[src/rtl/lzss_match_sequencer.sv]
// LZSS match sequencer: buffers words in a look-ahead, keeps a sliding
// history and scans one window offset per cycle for the longest match,
// then emits a literal or reference token on a valid/ready stream.
module lzss_match_sequencer #(
   parameter int WORD_SIZE       = 8,
   parameter int WINDOW_SIZE     = 16,
   parameter int LOOK_AHEAD_SIZE = 4,
   parameter int MIN_MATCH       = 2
) (
   input  logic                 clk,
   input  logic                 rst,
   input  logic                 in_valid,
   input  logic [WORD_SIZE-1:0] in_data,
   input  logic                 in_last,
   output logic                 in_ready,
   output logic                 out_valid,
   output logic [WORD_SIZE:0]   out_data,
   output logic                 out_last,
   input  logic                 out_ready,
   output logic                 busy
);
   localparam int OFF_W = $clog2(WINDOW_SIZE);
   localparam int LEN_W = $clog2(LOOK_AHEAD_SIZE - MIN_MATCH + 1);
   localparam int CNT_W = $clog2(WINDOW_SIZE + 1);
   localparam int LAC_W = $clog2(LOOK_AHEAD_SIZE + 1);
   localparam int LAI_W = $clog2(LOOK_AHEAD_SIZE);

   typedef enum logic [1:0] {FILL = 2'd0, SEARCH = 2'd1, EMIT = 2'd2} state_t;

   state_t               state_q, state_d;
   logic [WORD_SIZE-1:0] la_q [LOOK_AHEAD_SIZE];
   logic [WORD_SIZE-1:0] la_d [LOOK_AHEAD_SIZE];
   logic [WORD_SIZE-1:0] hist_q [WINDOW_SIZE];
   logic [WORD_SIZE-1:0] hist_d [WINDOW_SIZE];
   logic [LAC_W-1:0]     la_cnt_q, la_cnt_d;
   logic [CNT_W-1:0]     hist_cnt_q, hist_cnt_d;
   logic                 last_seen_q, last_seen_d;
   logic [CNT_W-1:0]     off_q, off_d;
   logic [LAC_W-1:0]     best_len_q, best_len_d;
   logic [CNT_W-1:0]     best_off_q, best_off_d;
   logic                 out_valid_q, out_valid_d;
   logic [WORD_SIZE:0]   out_data_q, out_data_d;
   logic                 out_last_q, out_last_d;

   logic [LAC_W-1:0]     cur_len_s;
   logic [LAC_W-1:0]     cons_s;
   logic [LAC_W-1:0]     cons_next_s;
   logic [CNT_W:0]       hist_sum_s;
   logic                 in_ready_s;
   logic                 hs_s;

   // Match length of the look-ahead against history at the current offset.
   always_comb begin
      logic             run_v;
      logic [CNT_W-1:0] idx_v;
      cur_len_s = '0;
      run_v     = 1'b1;
      idx_v     = '0;
      for (int k = 0; k < LOOK_AHEAD_SIZE; k++) begin
         if (run_v && (LAC_W'(k) < la_cnt_q) && (CNT_W'(k) < off_q)) begin
            idx_v = off_q - CNT_W'(k) - CNT_W'(1);
            if (la_q[k] == hist_q[idx_v[OFF_W-1:0]]) begin
               cur_len_s = cur_len_s + LAC_W'(1);
            end else begin
               run_v = 1'b0;
            end
         end else begin
            run_v = 1'b0;
         end
      end
   end

   // Next-state logic for the FSM, buffers and the registered token.
   always_comb begin
      state_d     = state_q;
      la_d        = la_q;
      hist_d      = hist_q;
      la_cnt_d    = la_cnt_q;
      hist_cnt_d  = hist_cnt_q;
      last_seen_d = last_seen_q;
      off_d       = off_q;
      best_len_d  = best_len_q;
      best_off_d  = best_off_q;
      out_valid_d = out_valid_q;
      out_data_d  = out_data_q;
      out_last_d  = out_last_q;
      hist_sum_s  = '0;
      cons_next_s = LAC_W'(1);

      in_ready_s = !rst && (state_q == FILL) &&
                   (la_cnt_q < LAC_W'(LOOK_AHEAD_SIZE)) && !last_seen_q;
      hs_s       = out_valid_q && out_ready;
      cons_s     = (best_len_q >= LAC_W'(MIN_MATCH)) ? best_len_q : LAC_W'(1);

      case (state_q)
         FILL: begin
            best_len_d = '0;
            best_off_d = '0;
            if (in_valid && in_ready_s) begin
               la_d[la_cnt_q[LAI_W-1:0]] = in_data;
               la_cnt_d = la_cnt_q + LAC_W'(1);
               if (in_last) begin
                  last_seen_d = 1'b1;
               end else begin
                  last_seen_d = last_seen_q;
               end
            end else begin
               la_cnt_d = la_cnt_q;
            end
            if ((la_cnt_q == LAC_W'(LOOK_AHEAD_SIZE)) ||
                (last_seen_q && (la_cnt_q != '0))) begin
               if (hist_cnt_q != '0) begin
                  state_d = SEARCH;
                  off_d   = CNT_W'(1);
               end else begin
                  state_d = EMIT;
               end
            end else begin
               state_d = FILL;
            end
         end
         SEARCH: begin
            if (cur_len_s > best_len_q) begin
               best_len_d = cur_len_s;
               best_off_d = off_q;
            end else begin
               best_len_d = best_len_q;
            end
            if (off_q == hist_cnt_q) begin
               state_d = EMIT;
            end else begin
               off_d = off_q + CNT_W'(1);
            end
         end
         EMIT: begin
            if (hs_s) begin
               for (int i = 0; i < WINDOW_SIZE; i++) begin
                  if (i < int'(cons_s)) begin
                     hist_d[i] = la_q[LAI_W'(int'(cons_s) - 1 - i)];
                  end else begin
                     hist_d[i] = hist_q[OFF_W'(i - int'(cons_s))];
                  end
               end
               for (int i = 0; i < LOOK_AHEAD_SIZE; i++) begin
                  if (i + int'(cons_s) < LOOK_AHEAD_SIZE) begin
                     la_d[i] = la_q[LAI_W'(i + int'(cons_s))];
                  end else begin
                     la_d[i] = '0;
                  end
               end
               la_cnt_d   = la_cnt_q - cons_s;
               hist_sum_s = {1'b0, hist_cnt_q} + (CNT_W+1)'(cons_s);
               if (hist_sum_s > (CNT_W+1)'(WINDOW_SIZE)) begin
                  hist_cnt_d = CNT_W'(WINDOW_SIZE);
               end else begin
                  hist_cnt_d = hist_sum_s[CNT_W-1:0];
               end
               best_len_d  = '0;
               best_off_d  = '0;
               out_valid_d = 1'b0;
               if (out_last_q) begin
                  // Frame boundary: the next frame starts with no history.
                  hist_cnt_d  = '0;
                  la_cnt_d    = '0;
                  last_seen_d = 1'b0;
                  state_d     = FILL;
               end else if (last_seen_q) begin
                  if (hist_cnt_d != '0) begin
                     state_d = SEARCH;
                     off_d   = CNT_W'(1);
                  end else begin
                     state_d = EMIT;
                  end
               end else begin
                  state_d = FILL;
               end
            end else begin
               state_d = EMIT;
            end
         end
         default: begin
            state_d = FILL;
         end
      endcase

      // Build the token from the values the EMIT state will see.
      if ((state_d == EMIT) && ((state_q != EMIT) || hs_s)) begin
         out_valid_d = 1'b1;
         if (best_len_d >= LAC_W'(MIN_MATCH)) begin
            cons_next_s = best_len_d;
            out_data_d  = '0;
            out_data_d[WORD_SIZE] = 1'b1;
            out_data_d[WORD_SIZE-1 -: OFF_W] = OFF_W'(best_off_d - CNT_W'(1));
            out_data_d[WORD_SIZE-1-OFF_W -: LEN_W] =
               LEN_W'(best_len_d - LAC_W'(MIN_MATCH));
         end else begin
            cons_next_s = LAC_W'(1);
            out_data_d  = {1'b0, la_d[0]};
         end
         out_last_d = last_seen_d && (cons_next_s == la_cnt_d);
      end else begin
         cons_next_s = LAC_W'(1);
      end
   end

   // State and datapath registers with asynchronous clear.
   always_ff @(posedge clk or posedge rst) begin
      if (rst) begin
         state_q     <= FILL;
         la_cnt_q    <= '0;
         hist_cnt_q  <= '0;
         last_seen_q <= 1'b0;
         off_q       <= '0;
         best_len_q  <= '0;
         best_off_q  <= '0;
         out_valid_q <= 1'b0;
         out_data_q  <= '0;
         out_last_q  <= 1'b0;
         for (int i = 0; i < LOOK_AHEAD_SIZE; i++) la_q[i] <= '0;
         for (int i = 0; i < WINDOW_SIZE; i++) hist_q[i] <= '0;
      end else begin
         state_q     <= state_d;
         la_cnt_q    <= la_cnt_d;
         hist_cnt_q  <= hist_cnt_d;
         last_seen_q <= last_seen_d;
         off_q       <= off_d;
         best_len_q  <= best_len_d;
         best_off_q  <= best_off_d;
         out_valid_q <= out_valid_d;
         out_data_q  <= out_data_d;
         out_last_q  <= out_last_d;
         la_q        <= la_d;
         hist_q      <= hist_d;
      end
   end

   assign in_ready  = in_ready_s;
   assign out_valid = out_valid_q;
   assign out_data  = out_data_q;
   assign out_last  = out_last_q;
   assign busy      = !((state_q == FILL) && (la_cnt_q == '0) && (hist_cnt_q == '0));

endmodule

[config.mk]
export PLATFORM = ihp-sg13g2
export DESIGN_NAME = lzss_match_sequencer
export DESIGN_NICKNAME = d
export VERILOG_FILES = /design/src/rtl/lzss_match_sequencer.sv
export SDC_FILE = /design/constraint.sdc
export NUM_CORES = 1
export LEC_CHECK = 0
export BUFFER_PORTS_ARGS = -buffer_cell sg13g2_buf_4
export CAP_MARGIN = 20
export CORE_MARGIN = 24
export CORE_UTILIZATION = 65
export DETAILED_ROUTE_END_ITERATION = 8
export GPL_TIMING_DRIVEN = 0
export PLACE_DENSITY = 0.79
export SLEW_MARGIN = 20
export SYNTH_ARGS = -nofsm -noshare
export SYNTH_HDL_FRONTEND = slang
export SYNTH_SLANG_ARGS = --single-unit
[constraint.sdc]
create_clock -name clk -period 9.1 [get_ports clk]
set_input_delay 1.82 -clock clk [delete_from_list [all_inputs] [get_ports clk]]
set_output_delay 1.82 -clock clk [all_outputs]
set_load 0.02 [all_outputs]
# Word-level counts from Yosys, hierarchy flattened
# Index checks and enable logic that the tools add are counted.
# word_totals
register_bits	195
input_bits	13
out_inout_bits	13
wordCells	382
# classes
addsub	41
order_cmp	57
n_eq_ne	19
n_mux	166
bitwise_logic	32
reduce_logical	37
# ops
operator	count
$bmux 8 s4	20
$mux 8	74
$bmux 8 s2	11
$lt 32x4->1 const B	3
$ge 4x5->1 const B	16
$mux 5	13
$mux 32	2
$not 4->4	16
$pmux 32 s2	1
$mux 3	15
$ge 2x3->1 const B	11
$bwmux 32	1
$eq 8x8->1	4
$sub 4x3->4 const A	8
$pmux 5 s3	2
$not 2->2	11
$ge 5x5->1 const B	4
$not 4->5	4
$sub 4x1->4 const B	5
$logic_and 1x1->1	18
$ne 2x2->1 const B	9
$demux 8 s2	1
$sub 3x3->4 const A	4
$mux 1	14
other kinds (45)	85

# Logic depth before layout (Yosys ltp)
# Gate-level depths: netlist of run 1.
# depth
depth_word	25
ltp_mapped	20
ltp_nobuf	13

# Worst setup path before layout of run 1
# OpenSTA, ideal clock, no wires.
# synth_timing
kind	input-to-output
start	input port rst
end	output port in_ready
arrival_ns	2.118
t_required_ns	7.280
slack_ns	5.162
stages	3
n_path_buf	1
cell_sequence	nor2_1 and3_1 buf_1
# synth_via
elab_chain_cells	4
# synth_rtl
item	line	rtl
from (decl)	11	input logic rst,
$logic_not 1->1 (no source line)	n/a	
$logic_and 1x1->1 (2 in a row)	90	in_ready_s = !rst && (state_q == FILL) &&
$logic_and 1x1->1	91	(la_cnt_q < LAC_W'(LOOK_AHEAD_SIZE)) && !last_seen_q;
to (decl)	15	output logic in_ready,
# Every way passes these cells.

# Final worst setup path of run 1
# layout_timing
start	register off_q[2]
end	register out_data_q[5], in the netlist out_data[5]
# layout_via
elab_chain_cells	22
word_cells_on_any_way	67
classes_between	10 x add/sub; 6 x order compare; 6 x eq/ne; 33 x mux; 4 x bitwise; 8 x reduce/logical
# layout_rtl
item	line	rtl
from (decl)	38	logic [CNT_W-1:0] off_q, off_d;
from (signal assigned)	213	off_q <= '0;
from (signal assigned)	226	off_q <= off_d;
$sub 4x1->4	61	idx_v = off_q - CNT_W'(k) - CNT_W'(1);
$not 4->5 (implied by the code)	62	if (la_q[k] == hist_q[idx_v[OFF_W-1:0]]) begin
$bmux 8 s4	62	
$mux 8 (implied by the code) (2 in a row)	62	
$eq 8x8->1	62	
$mux 1	62	
$mux 3 or $mux 1 (tied branches)	60	if (run_v && (LAC_W'(k) < la_cnt_q) && (CNT_W'(k) < off_q)) begin
$add 3x1->3 or $logic_and 1x1->1 (tied branches)	63, 60	
[5 not listed]	n/a	
$add 3x1->3 or $logic_and 1x1->1 (tied branches)	63, 60	
$mux 3 or $logic_and 1x1->1 (tied branches)	62, 60	
$mux 3	60	
$gt 3x3->1	123	if (cur_len_s > best_len_q) begin
$mux 5 or $mux 3 (tied branches)	123	
$pmux 5 s3 or $pmux 3 s3 (tied branches)	95	case (state_q)
$sub 4x1->4 or $ge 3x2->1 (tied branches)	193, 189	
$mux 9	189	if (best_len_d >= LAC_W'(MIN_MATCH)) begin
to (signal assigned)	230	out_data_q <= out_data_d;
to (decl)	42	logic [WORD_SIZE:0] out_data_q, out_data_d;
# Parallel ways exist; a longest one is shown, timed or not. The select of a mux whose other input is x is not followed.
# A chain may end at the register's enable or synchronous reset.

==> impl.org, run 1 <==
** STA
- The number of max-fanout violations in the final report is 1.
- Final hold vios :: 0
- Dividing the final minimum period by the clock period gives 0.5068.
- Final setup fails :: 0
- Final sum of negative setup slack :: 0 ps
- Counting I/O delays and the setup requirement, the final critical path takes 4612 ps.
- Measured against its own limit, the worst slew margin works out to 0.7837.
- Max-slew violations :: 0
- RSZ-0062 raised after global routing :: no
- Worst-Margin Slew :: 542.4 ps
- Derived from the worst setup path, the maximum achievable clock frequency is 216.8 MHz.
- For the final database, setup skew stands at 10.28 ps.

** CTS
- Maximum root-to-sink buffer count :: 3
- Post-CTS Setup Bufs :: 0
- Number of gates resized after cts :: 0
- Hold repair after CTS inserted 0 buffers.
- Clock Sinks :: 194
- The H-tree was split into 5 levels.
- Clock tree from TritonCTS :: done
- In this run, CTS created clock tree buffers numbering 49.
- Post-CTS clock slew at the launch and capture registers of the worst setup and hold paths :: 30 ps
- Latest clock arrival within the worst-skew pair :: 390 ps
- In this run the clock root is driven by a sg13g2_buf_8.

** Logic synthesis
- Post-synthesis register bit count :: 194
- Most used DFF post-synth :: sg13g2_dfrbpq_1
- The largest total area in the synthesized netlist belongs to sg13g2_dfrbpq_1.
- Of the synthesized area, sequential elements account for 0.2691.
- The number of nets in the synthesized netlist is 2,314.
- After synthesis, the netlist uses 37 different library cells.
- Synth Area per Inst :: 15.35 um^2
- After synthesis the cells add up to 0.03532 mm^2.
- Synthesis produced 2,301 cells.
- Cell types with the largest area share after synthesis :: sg13g2_dfrbpq_1, sg13g2_mux4_1, sg13g2_mux2_1
- For this run, the number of Yosys warnings is 1.
- The share of synthesized area in the top cell type comes to 0.2691.

** Critical path
- Kind of end point of the critical path :: register
- STA classifies the critical path startpoint as a register.
- In this run the worst path has a maximum fanout of 8.
- Worst Reg2Reg Path Length in Cells :: 21
- Type of the worst setup path :: reg2reg
- Data arrives at the worst endpoint at 4880 ps.
- STA puts the critical path data required time at 9360 ps.

** Final layout
- Post-synthesis to final-layout area growth :: 10.15%
- Count of fill cells added during filler insertion :: 2,436
- Area used by multi-input combinational logic :: 0.02188 mm^2
- The library cell used most frequently in the layout, excluding fill and tap cells, is sg13g2_buf_1.
- Registers take 0.009504 mm^2.
- Once layout is complete, the cells apart from fillers number 2,612.
- 0 antenna diodes ended up in the layout.
- The final layout contains 2,625 nets.
- Top library cells by usage in the layout, fill and taps aside :: sg13g2_buf_1, sg13g2_mux2_1, sg13g2_nand2_1
- Of the cells placed in the final design, the portion with a size suffix greater than 1 is 0.06279.

** Placement
- Post-detail-place hpwl :: 107.1 mm
- Buffers on Ports :: 25
- Inst Count DP :: 2,561
- Placer's final routability congestion estimate :: 0.7488

** Global routing
- Global routing usage summed across all routing layers :: 0.2138
- The total overflow left after global routing is 0.
- Vias in the first global route :: 20,740
- The first global-routing pass estimated 184.3 mm of wire.
- Antenna violations before repair :: 0
- Entering global routing, the biggest net connects 17 pins.

** Floorplan
- The die is 281.1 um tall.
- Pin placement for this block handled 26 I/O pins.
- In this run the horizontal extent of the chip is 281.1 um.
- Core region area :: 0.05368 mm^2
- Tapcells inserted :: 0
- The floorplan has 61 rows.
- Die Area :: 0.07901 mm^2
- Effective utilization at floorplan :: 0.6579

** Route
- Count of unresolved DRC violations after routing :: 0
- The first detailed-routing pass took 6 iterations.
- The final route contains 22,970 vias.
- After detailed routing, the average wire length per cell comes to 51.46 um.
- Detailed router's first-iteration violation count :: 3,699
- Using the TritonRoute via totals, the vias-per-cell ratio works out to 8.794.
- The routed design has 134.4 mm of wire.
- Post-DRT Antenna Nets :: 0

** Min path
- The tightest min-delay check is of the reg2reg type.
- Worst Hold Depth :: 2

** Pwr
- Final Total Pwr :: 5378 uW
- VDD sags by at most 6562 uV.
- Power spread over the standard cell area amounts to 138.3 mW/mm^2.
- Static leakage :: 1.173 uW

** Run
- Across the run, the number of max-cap violations was 0.

** Outcome
- Violations in the final reports :: max-fanout violations
- Run status :: finished with violations
where the power goes:
group,total [uW],switching [uW],internal [uW]
Combinational,3010,1800,1210
Clock,824,299,524
Sequential,1540,45.0,1500
worst paths after layout:
path | startpoint | slack (ps) | to
worst max-delay path | off_q[2]$_DFFE_PP0P_ | 4490 | out_data[5]$_DFFE_PP0P_
worst max register to register | off_q[2]$_DFFE_PP0P_ | 4490 | out_data[5]$_DFFE_PP0P_
worst min-delay path | out_data[3]$_DFFE_PP0P_ | 290 | out_data[3]$_DFFE_PP0P_
worst min register to register | out_data[3]$_DFFE_PP0P_ | 290 | out_data[3]$_DFFE_PP0P_
min in group asynchronous | rst | 1920 | off_q[4]$_DFFE_PP0P_
max in group asynchronous | rst | 6000 | hist_q[62]$_DFFE_PP0P_
layout make-up:
| type | instances | area share |
|---|---|---|
| clock buffer | 49 | 0.03867 |
| timing repair buffer | 260 | 0.05317 |
| buffer | 371 | 0.09286 |
| clock inverter | 2 | 0.0002799 |
| sequential | 194 | 0.2443 |
| inverter | 59 | 0.008349 |
| multi-input combinational | 1677 | 0.5624 |
cell usage after synthesis (57+ instances only):
| cell type | instances |
|---|---|
| sg13g2_buf_1 | 293 |
| sg13g2_mux2_1 | 252 |
| sg13g2_nand2_1 | 247 |
| sg13g2_o21ai_1 | 209 |
| sg13g2_dfrbpq_1 | 194 |
| sg13g2_mux4_1 | 141 |
| sg13g2_nor2_1 | 131 |
| sg13g2_a21oi_1 | 113 |
| sg13g2_nand3_1 | 98 |
| sg13g2_a22oi_1 | 68 |
| sg13g2_nand2b_1 | 59 |
| sg13g2_inv_1 | 57 |
flip-flops by register name, indices dropped and copies added, names as in the netlist, 2 cells and up:
name and flops:
state_q 2, la_q 32, best_off_q 4, off_q 5, best_len_q 3, hist_q 128, la_cnt_q 3, out_data 9
hist_cnt_q 5
worst max-delay path: stages, from the launching register on:
cell             delay [ps]
sg13g2_dfrbpq_1         190
sg13g2_buf_8             90
sg13g2_buf_16            70
sg13g2_buf_1            330
sg13g2_buf_8            180
sg13g2_buf_1            340
sg13g2_buf_8            180
sg13g2_buf_1            300
sg13g2_buf_4            210
sg13g2_buf_1            280
sg13g2_nand2_1          300
sg13g2_a221oi_1         370
sg13g2_or3_1            180
sg13g2_nand4_1          150
sg13g2_nor4_2           300
sg13g2_nand3b_1         180
sg13g2_a221oi_1         210
sg13g2_a21oi_2          120
sg13g2_nand2_1           70
sg13g2_buf_4            130
sg13g2_mux2_1           180
sg13g2_mux2_1           120
kinds of logic after synthesis:
logic type | Yosys count | synth area share
AOI/OAI and AO/OA | 447 | 0.1258
xor gates and xnor gates | 45 | 0.01850
buffers and inverters | 430 | 0.1115
DFF | 194 | 0.2691
muxes | 393 | 0.2816
and+or+nand+nor | 792 | 0.1935
through the flow:
step	setup slack [ps]	hold WS, ps	utilization	area, um^2
after floorplan	3782	279.7	-	35320
after global routing	4458	315.9	0.7247	38900
after global placement	2314	280.2	0.6647	35680
after CTS	4700	289.0	0.7247	38900
after detailed placement	4729	279.7	0.6965	37390
final	4488	292.3	0.7247	38900
metal layers:
| layer | vias up | GRT usage | wire length [um] |
|---|---|---|---|
| Metal5 | - | 0.02767 | 8951 |
| Metal4 | 813 | 0.1005 | 30450 |
| Metal3 | 3097 | 0.3193 | 52030 |
| Metal2 | 10000 | 0.4259 | 42990 |
| Metal1 | 9059 | - | - |
(Power assumes the default switching activity.)
==> run 2, diff against run 1 <==
--- a/config.mk
+++ b/config.mk
@@ -5,6 +5,7 @@
 export SDC_FILE = /design/constraint.sdc
 export NUM_CORES = 1
 export LEC_CHECK = 0
+export ABC_AREA = 1
 export BUFFER_PORTS_ARGS = -buffer_cell sg13g2_buf_4
 export CAP_MARGIN = 20
 export CORE_MARGIN = 24
==> constraint.sdc (replaced) <==
create_clock -name clk -period 4.53 [get_ports clk]
set_input_delay 0.906 -clock clk [delete_from_list [all_inputs] [get_ports clk]]
set_output_delay 0.906 -clock clk [all_outputs]
set_load 0.02 [all_outputs]
==> impl.org, run 2 <==
** Route
- After detailed routing, the Metal3 layer carries 55.77 mm of wire.
- After detailed routing, the average wire length per cell comes to 43.70 um.
- Routed vias/inst :: 7.859
- The routed design uses 29.98 mm of Metal4 wire.
- For this run, the detailed router's first-pass iteration total came to 6.
- Via count :: 25,010
- Post-DRT Antenna Nets :: 0
- Count of unresolved DRC violations after routing :: 0
- Total wire length :: 139.0 mm
- Metal2 Routed Length :: 40.22 mm
- Detailed router's first-iteration violation count :: 4,130

** STA
- Period utilization :: 0.9614
- Number of max-fanout violations in the final report :: 1
- In the post-route analysis, the smallest setup slack over all paths is 174.9 ps.
- RSZ-0062 raised after global routing :: no
- Worst-Margin Slew :: 521.6 ps
- Static timing analysis puts the maximum clock frequency at 229.6 MHz.
- Final hold vios :: 0
- The worst pin sits at a relative slew slack of 0.7920.
- The clock arrives with 15.87 ps of skew.
- Max-slew violations :: 0
- The clock period could shrink to 4355 ps.
- Final setup fails :: 0

** Floorplan
- Row generation in the floorplan step produced 58 rows.
- Tapcells inserted :: 0
- The floorplan step set the die height to 271.1 um.
- The die is 271.1 um wide.
- In this run the standard cell core region covers 0.04883 mm^2.
- For this configuration, the core starts out at a cell density of 0.6627.
- The floorplan step defined a die boundary enclosing 0.07350 mm^2.
- Num ports :: 26

** Pwr
- The internal portion of the total power is 6577 uW.
- Pwr/cell area :: 347.0 mW/mm^2
- The worst-case IR drop observed on VDD is 14,430 uV.
- Clk network pwr share :: 0.137
- Flop pwr share :: 0.288
- The share of total power dissipated in combinational logic is 0.574.
- Of the total power, the share spent switching nets is 0.4712.
- Static leakage :: 0.9908 uW
- The completed layout was analyzed and its total power is 12,440 uW.
- Summed over all nets, the switching power comes to 5861 uW.

** Global routing
- The via count of the first global-routing pass was 22,590.
- The number of antenna violations at the first check in global routing came to 0.
- In the global route stage, overall resource usage came out at 0.2428.
- Gr ovfl total :: 0
- Wire length of the first global-routing pass :: 190.8 mm
- Entering global routing, the biggest net connects 17 pins.

** Logic synthesis
- Mapped Nets :: 2,898
- For this run, the leading register cell type out of synthesis is sg13g2_dfrbpq_1.
- In this run, distinct cell masters in the synthesized netlist total 34.
- In the synthesized netlist, the number of instances is 2,885.
- Seq/Total Area, Yosys :: 0.2937
- Each instance of the synthesized netlist takes up on average 11.22 um^2.
- Most frequently used cell type in the post-synthesis netlist :: sg13g2_nand2_1
- The cell area that synthesis handed to floorplanning was 0.03236 mm^2.
- Largest area contributor in the netlist :: sg13g2_dfrbpq_1
- Cell types with the largest area share after synthesis :: sg13g2_dfrbpq_1, sg13g2_nand2_1, sg13g2_o21ai_1
- The share of synthesized area in the top cell type comes to 0.2937.
- Yosys Warn Count :: 1
- Post-synthesis register bit count :: 194
- Ranked by instance count, the synthesized netlist is headed by sg13g2_nand2_1, sg13g2_o21ai_1, sg13g2_inv_1.

** Critical path
- For the worst setup path, the data arrival time is 4620 ps.
- Kind of start point of the critical path :: register
- STA classifies the critical path endpoint as a register.
- Along the worst path, the maximum fanout reaches 8.
- Delay contributed by the slowest stage of the critical path :: 340 ps
- The critical path is of the reg2reg type.
- The slowest stage of the critical path belongs to the cell sg13g2_buf_1.
- Cell occurring most often along the worst timing path :: sg13g2_nand2_2
- For the worst setup path, the data required time is 4800 ps.

** CTS
- Counting every sink on the clock net gives 194.
- Latest clock arrival within the worst-skew pair :: 390 ps
- TritonCTS built the clock tree.
- In this run the deepest clock path goes through 3 buffers.
- Total number of H-tree levels :: 5
- Post-CTS Setup Bufs :: 0
- In this run the clock root is driven by a sg13g2_buf_8.
- Number of buffers inserted during clock tree synthesis :: 49
- Post-CTS clock slew at the launch and capture registers of the worst setup and hold paths :: 30 ps

** Outcome
- The checks that failed: max-fanout violations.
- The flow ran to the end, but the final reports show violations.

** Final layout
- Layout cell share with drive strength beyond 1 :: 0.06568
- Count of fill cells added during filler insertion :: 2,534
- Compared with the post-synthesis result, the final layout area differs by 10.77%.
- With fillers left out, the area of the finished cells amounts to 0.03584 mm^2.
- The library cell used most frequently in the layout, excluding fill and tap cells, is sg13g2_nand2_1.
- Top register by number of flip-flops :: hist_q
- In the layout the commonest cells are sg13g2_nand2_1, sg13g2_buf_1, sg13g2_o21ai_1.
- Flip-flop count of the largest register, all copies and words added :: 128
- Nets :: 3,195
- Ant diodes :: 0

** Placement
- Placement Setup Slack :: 271.6 ps
- Buffers on Ports :: 25
- Post-Place Cell Area :: 0.03432 mm^2
- Post-detail-place hpwl :: 113.9 mm
- Placer's final routability congestion estimate :: 0.7317

** Run
- Across the run, the number of max-cap violations was 0.

** Min path
- Type of the worst min-delay path :: reg2reg
-- run 2: cell types whose count changed in the layout (fill, tap and decap cells not counted), sizes merged, moves of 17 or more --
| cell | change |
|---|---|
| a21o | -17 |
| a21oi | +87 |
| and2 | -43 |
| buf | -133 |
| inv | +213 |
| mux2 | -230 |
| mux4 | -141 |
| nand2 | +582 |
| nand3 | +139 |
| nor2 | +88 |
| nor2b | -30 |
| nor3 | -44 |
| o21ai | +185 |
| xnor2 | -18 |
-- run 2: worst paths after layout --
kind,start,to,slack (ps),cells past startpoint
setup / recovery,off_q[0]$_DFFE_PP0P_,out_data[7]$_DFFE_PP0P_,170,33
hold / removal,out_data[8]$_DFFE_PP0P_,out_data[8]$_DFFE_PP0P_,300,2
setup reg to reg,off_q[0]$_DFFE_PP0P_,out_data[7]$_DFFE_PP0P_,170,33
hold reg to reg,out_data[8]$_DFFE_PP0P_,out_data[8]$_DFFE_PP0P_,300,2
max in group asynchronous,rst,hist_q[65]$_DFFE_PP0P_,2490,7
min in group asynchronous,rst,hist_q[88]$_DFFE_PP0P_,1100,4
-- run 2: cells by family (layout without fill, tap and decap cells) --
logic type | count (synthesis) | count (layout) | synth area share
buffers and inverters | 524 | 821 | 0.1313
xor gates and xnor gates | 19 | 19 | 0.008524
DFF | 194 | 194 | 0.2937
and+or+nand+nor | 1411 | 1411 | 0.3433
AOI/OAI and AO/OA | 715 | 715 | 0.2109
muxes | 22 | 22 | 0.01234
-- run 2: critical path, delay by kind of cell (launching register included) --
family	cells	cell delay, ps
AO/OA/AOI/OAI	1	270
XOR/XNOR	1	120
buffers and inverters	10	1750
flip-flops	1	190
AND/OR/NAND/NOR	21	1910
-- run 2: area by class of cell --
| type | count | area [um^2] | area share |
|---|---|---|---|
| multi-input cells | 2167 | 18610 | 0.5191 |
| flip-flops and latches | 194 | 9504 | 0.2652 |
| plain buffers | 252 | 2689 | 0.07502 |
| repair buffers | 246 | 1969 | 0.05493 |
| inverters | 272 | 1559 | 0.04348 |
| clock buffers | 49 | 1504 | 0.04197 |
| clock inverters | 2 | 10.89 | 0.0003037 |
-- run 2: power groups by stage --
| stage | logic (uW) | clock network (uW) | registers (uW) |
|---|---|---|---|
| floorplan | 4340 | 0 | 3440 |
| finish | 7150 | 1710 | 3580 |
| CTS | 6700 | 1660 | 3550 |
| global placement | 6280 | 0 | 3600 |
| detailed placement | 6660 | 0 | 3580 |
| global route | 7360 | 1740 | 3600 |
-- run 2: routing by layer --
layer   track usage  part of all wire
Metal5      0.04790             0.094
Metal4       0.1107              0.22
Metal3       0.3839              0.40
Metal2       0.4399              0.29
-- run 2: metrics by stage --
stage / util / hold WS, ps / setup TNS, ps / cells
finish: 0.7340 / 297.4 / 0 / 3182
global placement: 0.6701 / 284.9 / -241990 / 2910
global route: 0.7340 / 313.2 / 0 / 3182
CTS: 0.7340 / 296.9 / 0 / 3182
detailed placement: 0.7030 / 287.8 / 0 / 3131
floorplan: - / 278.3 / 0 / 2885
-- run 2: what timing repair did --
action,4_1_cts,5_1_grt
endpoints found under the setup margin,0,2
resized for setup,0,1
hold buffers,0,0
==> run 3, diff against run 2 <==
--- a/config.mk
+++ b/config.mk
@@ -9,10 +9,11 @@
 export BUFFER_PORTS_ARGS = -buffer_cell sg13g2_buf_4
 export CAP_MARGIN = 20
 export CORE_MARGIN = 24
-export CORE_UTILIZATION = 65
+export CORE_UTILIZATION = 50
+export CTS_CLUSTER_SIZE = 4
 export DETAILED_ROUTE_END_ITERATION = 8
 export GPL_TIMING_DRIVEN = 0
-export PLACE_DENSITY = 0.79
+export PLACE_DENSITY = 0.62
 export SLEW_MARGIN = 20
 export SYNTH_ARGS = -nofsm -noshare
 export SYNTH_HDL_FRONTEND = slang
==> constraint.sdc (replaced) <==
create_clock -name clk -period 4.5 [get_ports clk]
set_input_delay 0.9 -clock clk [delete_from_list [all_inputs] [get_ports clk]]
set_output_delay 0.9 -clock clk [all_outputs]
set_load 0.02 [all_outputs]
==> impl.org, run 3 (synthesis results as in run 2) <==
** Route
- Routed vias/inst :: 7.682
- Via count :: 24,440
- The count of nets left with antenna violations once routing finished came out at 0.
- Routed wirelength normalized by instance count :: 46.81 um
- WL Metal3 :: 64.39 mm
- Total iterations of the first detailed-routing run :: 6
- Count of unresolved DRC violations after routing :: 0
- Total wire length :: 148.9 mm
- Metal4 WL post-DR :: 26.44 mm
- Metal2 Routed Length :: 47.54 mm
- Detailed router's first-iteration violation count :: 3,396

** Final layout
- Count of fill cells added during filler insertion :: 3,801
- Utilization after layout :: 0.5661
- Excluding fillers, the count of instances in the completed layout stands at 3,182.
- Layout cell share with drive strength beyond 1 :: 0.06694
- The register with the most flip-flops in the layout has 128 of them.
- Ant diodes :: 0
- Top library cells by usage in the layout, fill and taps aside :: sg13g2_nand2_1, sg13g2_o21ai_1, sg13g2_buf_1
- In the final design database the tool counted 3,195 nets.
- Top register by number of flip-flops :: hist_q
- Most common library cell in the layout ignoring fill and taps :: sg13g2_nand2_1
- Relative to the synthesized area, the layout overhead comes to 10.83%.

** Placement
- Input and output buffers added on the ports amount to 25.
- Routability-driven placement finished with a final weighted congestion of 0.6793.
- Once placement completed, the tool counted placed cells totaling 3,130.
- Post-detail-place hpwl :: 123.8 mm
- At the placement stage, the worst setup path has a slack of 81.64 ps.

** Global routing
- The first global-routing pass estimated 199.0 mm of wire.
- Metal3 layer usage reported by global route :: 0.3476
- Entering global routing, the biggest net connects 17 pins.
- For this run, the total global-route usage over all layers was measured as 0.2101.
- For this run, global-route usage on Metal2 was measured as 0.3937.
- Highest-utilization routing layer at the global route stage :: Metal2
- In the global route stage, Metal4 resource usage came out at 0.07094.
- Vias in the first global route :: 22,190
- The number of antenna violations at the first check in global routing was 0.
- Summed over all layers, the global routing overflow is 0.

** Min path
- The path class of the tightest hold or removal check is reg2reg.

** Critical path
- STA classifies the critical path startpoint as a register.
- The critical path in this run is classified as reg2reg.
- Slowest cell on the critical path :: sg13g2_buf_1
- In this run the worst path has a maximum fanout of 8.
- The worst setup path is captured at a register.
- Among the stages of the critical path, the cell type that occurs most often is sg13g2_nand2_2.
- Delay contributed by the slowest stage of the critical path :: 310 ps
- STA puts the critical path data required time at 4780 ps.
- Data on the critical path arrives at its endpoint at 4610 ps.

** STA
- Setup repair after global routing left no endpoint under its margin.
- Setup slack closes at 170.4 ps.
- Fin crit period :: 4330 ps
- Setup violations remaining at the end of the flow were counted as 0.
- Of the available clock period, the critical path in the final layout requires 0.9621.
- For this run, the top clock speed supported by timing is 231.0 MHz.
- Max transition margin :: 0.7968
- Number of max-fanout violations in the final report :: 1
- Clock skew on the completed layout was measured at 12.38 ps.
- Worst-Margin Slew :: 509.4 ps
- Hold is met by 291.8 ps.
- The final-report max-slew violation count came to 0.
- The final number of hold-violating endpoints is 0.

** CTS
- Latest clock arrival within the worst-skew pair :: 400 ps
- Post-CTS clock slew at the launch and capture registers of the worst setup and hold paths :: 30 ps
- The clock net in this run drives a total of 194 sinks.
- The H-tree generated during clock tree synthesis spans 5 levels.
- Number of buffers inserted during clock tree synthesis :: 49
- Maximum root-to-sink buffer count :: 3
- The tree is rooted in a sg13g2_buf_8.
- Buffers inserted to repair hold after CTS numbered 0.
- Clock tree from TritonCTS :: done

** Run
- The tool flagged a number of max-cap violations equal to 0.

** Floorplan
- Vert. Die Dim :: 302.4 um
- Core region area :: 0.06335 mm^2
- The die is 302.4 um wide.
- For this configuration, the core starts out at a cell density of 0.5108.
- Row count :: 66
- For this design the top-level I/O count stands at 26.
- Tapcells inserted :: 0
- The floorplan step defined a die boundary enclosing 0.09144 mm^2.

** Pwr
- Pwr/cell area :: 351.8 mW/mm^2
- Final Total Pwr :: 12,620 uW
- IR drop worst, VDD :: 16,070 uV
- Static leakage :: 1.870 uW

** Outcome
- The run finished, with violations left.
- The checks that failed: max-fanout violations.
run 3: changes by cell type in the layout (fill, tap and decap cells not counted):
cell	change
sg13g2_buf_8	+1
sg13g2_buf_1	-4
sg13g2_buf_2	+3
run 3: path summary, 6_finish.rpt:
| check | from | cells after the start | endpoint | slack [ps] |
|---|---|---|---|---|
| setup / recovery | off_q[0]$_DFFE_PP0P_ | 33 | out_data[7]$_DFFE_PP0P_ | 170 |
| hold / removal | out_data[8]$_DFFE_PP0P_ | 2 | out_data[8]$_DFFE_PP0P_ | 290 |
| setup reg to reg | off_q[0]$_DFFE_PP0P_ | 33 | out_data[7]$_DFFE_PP0P_ | 170 |
| hold reg to reg | out_data[8]$_DFFE_PP0P_ | 2 | out_data[8]$_DFFE_PP0P_ | 290 |
| max in group asynchronous | rst | 7 | la_q[2]$_DFFE_PP0P_ | 2450 |
| min in group asynchronous | rst | 3 | hist_q[0]$_DFFE_PP0P_ | 1040 |
run 3: final cells by class:
class | count | area (um^2) | area share
clock buffers | 49 | 1504 | 0.04194
inverters | 272 | 1559 | 0.04346
multi-input cells | 2167 | 18610 | 0.5188
flip-flops and latches | 194 | 9504 | 0.2650
repair buffers | 246 | 1990 | 0.05550
plain buffers | 252 | 2689 | 0.07498
clock inverters | 2 | 10.89 | 0.0003036
run 3: stage by stage:
| step | area, um^2 | TNS, ps |
|---|---|---|
| after CTS | 35830 | 0 |
| after detailed placement | 34320 | 0 |
| after global routing | 35860 | 0 |
| after floorplan | 32360 | 0 |
| final | 35860 | 0 |
| after global placement | 32720 | -281120 |
run 3: critical path, delay by kind of cell (launching register included):
kind / cells / cell delay, ps
simple gates: 22 / 2060
buf+inv: 9 / 1580
compound gates: 1 / 270
flops: 1 / 190
xor+xnor: 1 / 100
run 3: report_power, final:
| part | internal (uW) | switching (uW) | total, uW |
|---|---|---|---|
| clock | 1060 | 622 | 1680 |
| combinational | 2360 | 4950 | 7310 |
| sequential | 3210 | 412 | 3620 |
| total | 6630 | 5980 | 12600 |
run 3: per-layer routing:
metal	share of wire	vias to the layer above
Metal1	-	10170
Metal2	0.32	10890
Metal3	0.43	2723
Metal4	0.18	658
Metal5	0.071	-
run 3: what timing repair did:
| item | in CTS | in global routing |
|---|---|---|
| setup buffers | 0 | 1 |
| resized for setup | 0 | 4 |
| setup endpoints to repair | 0 | 8 |
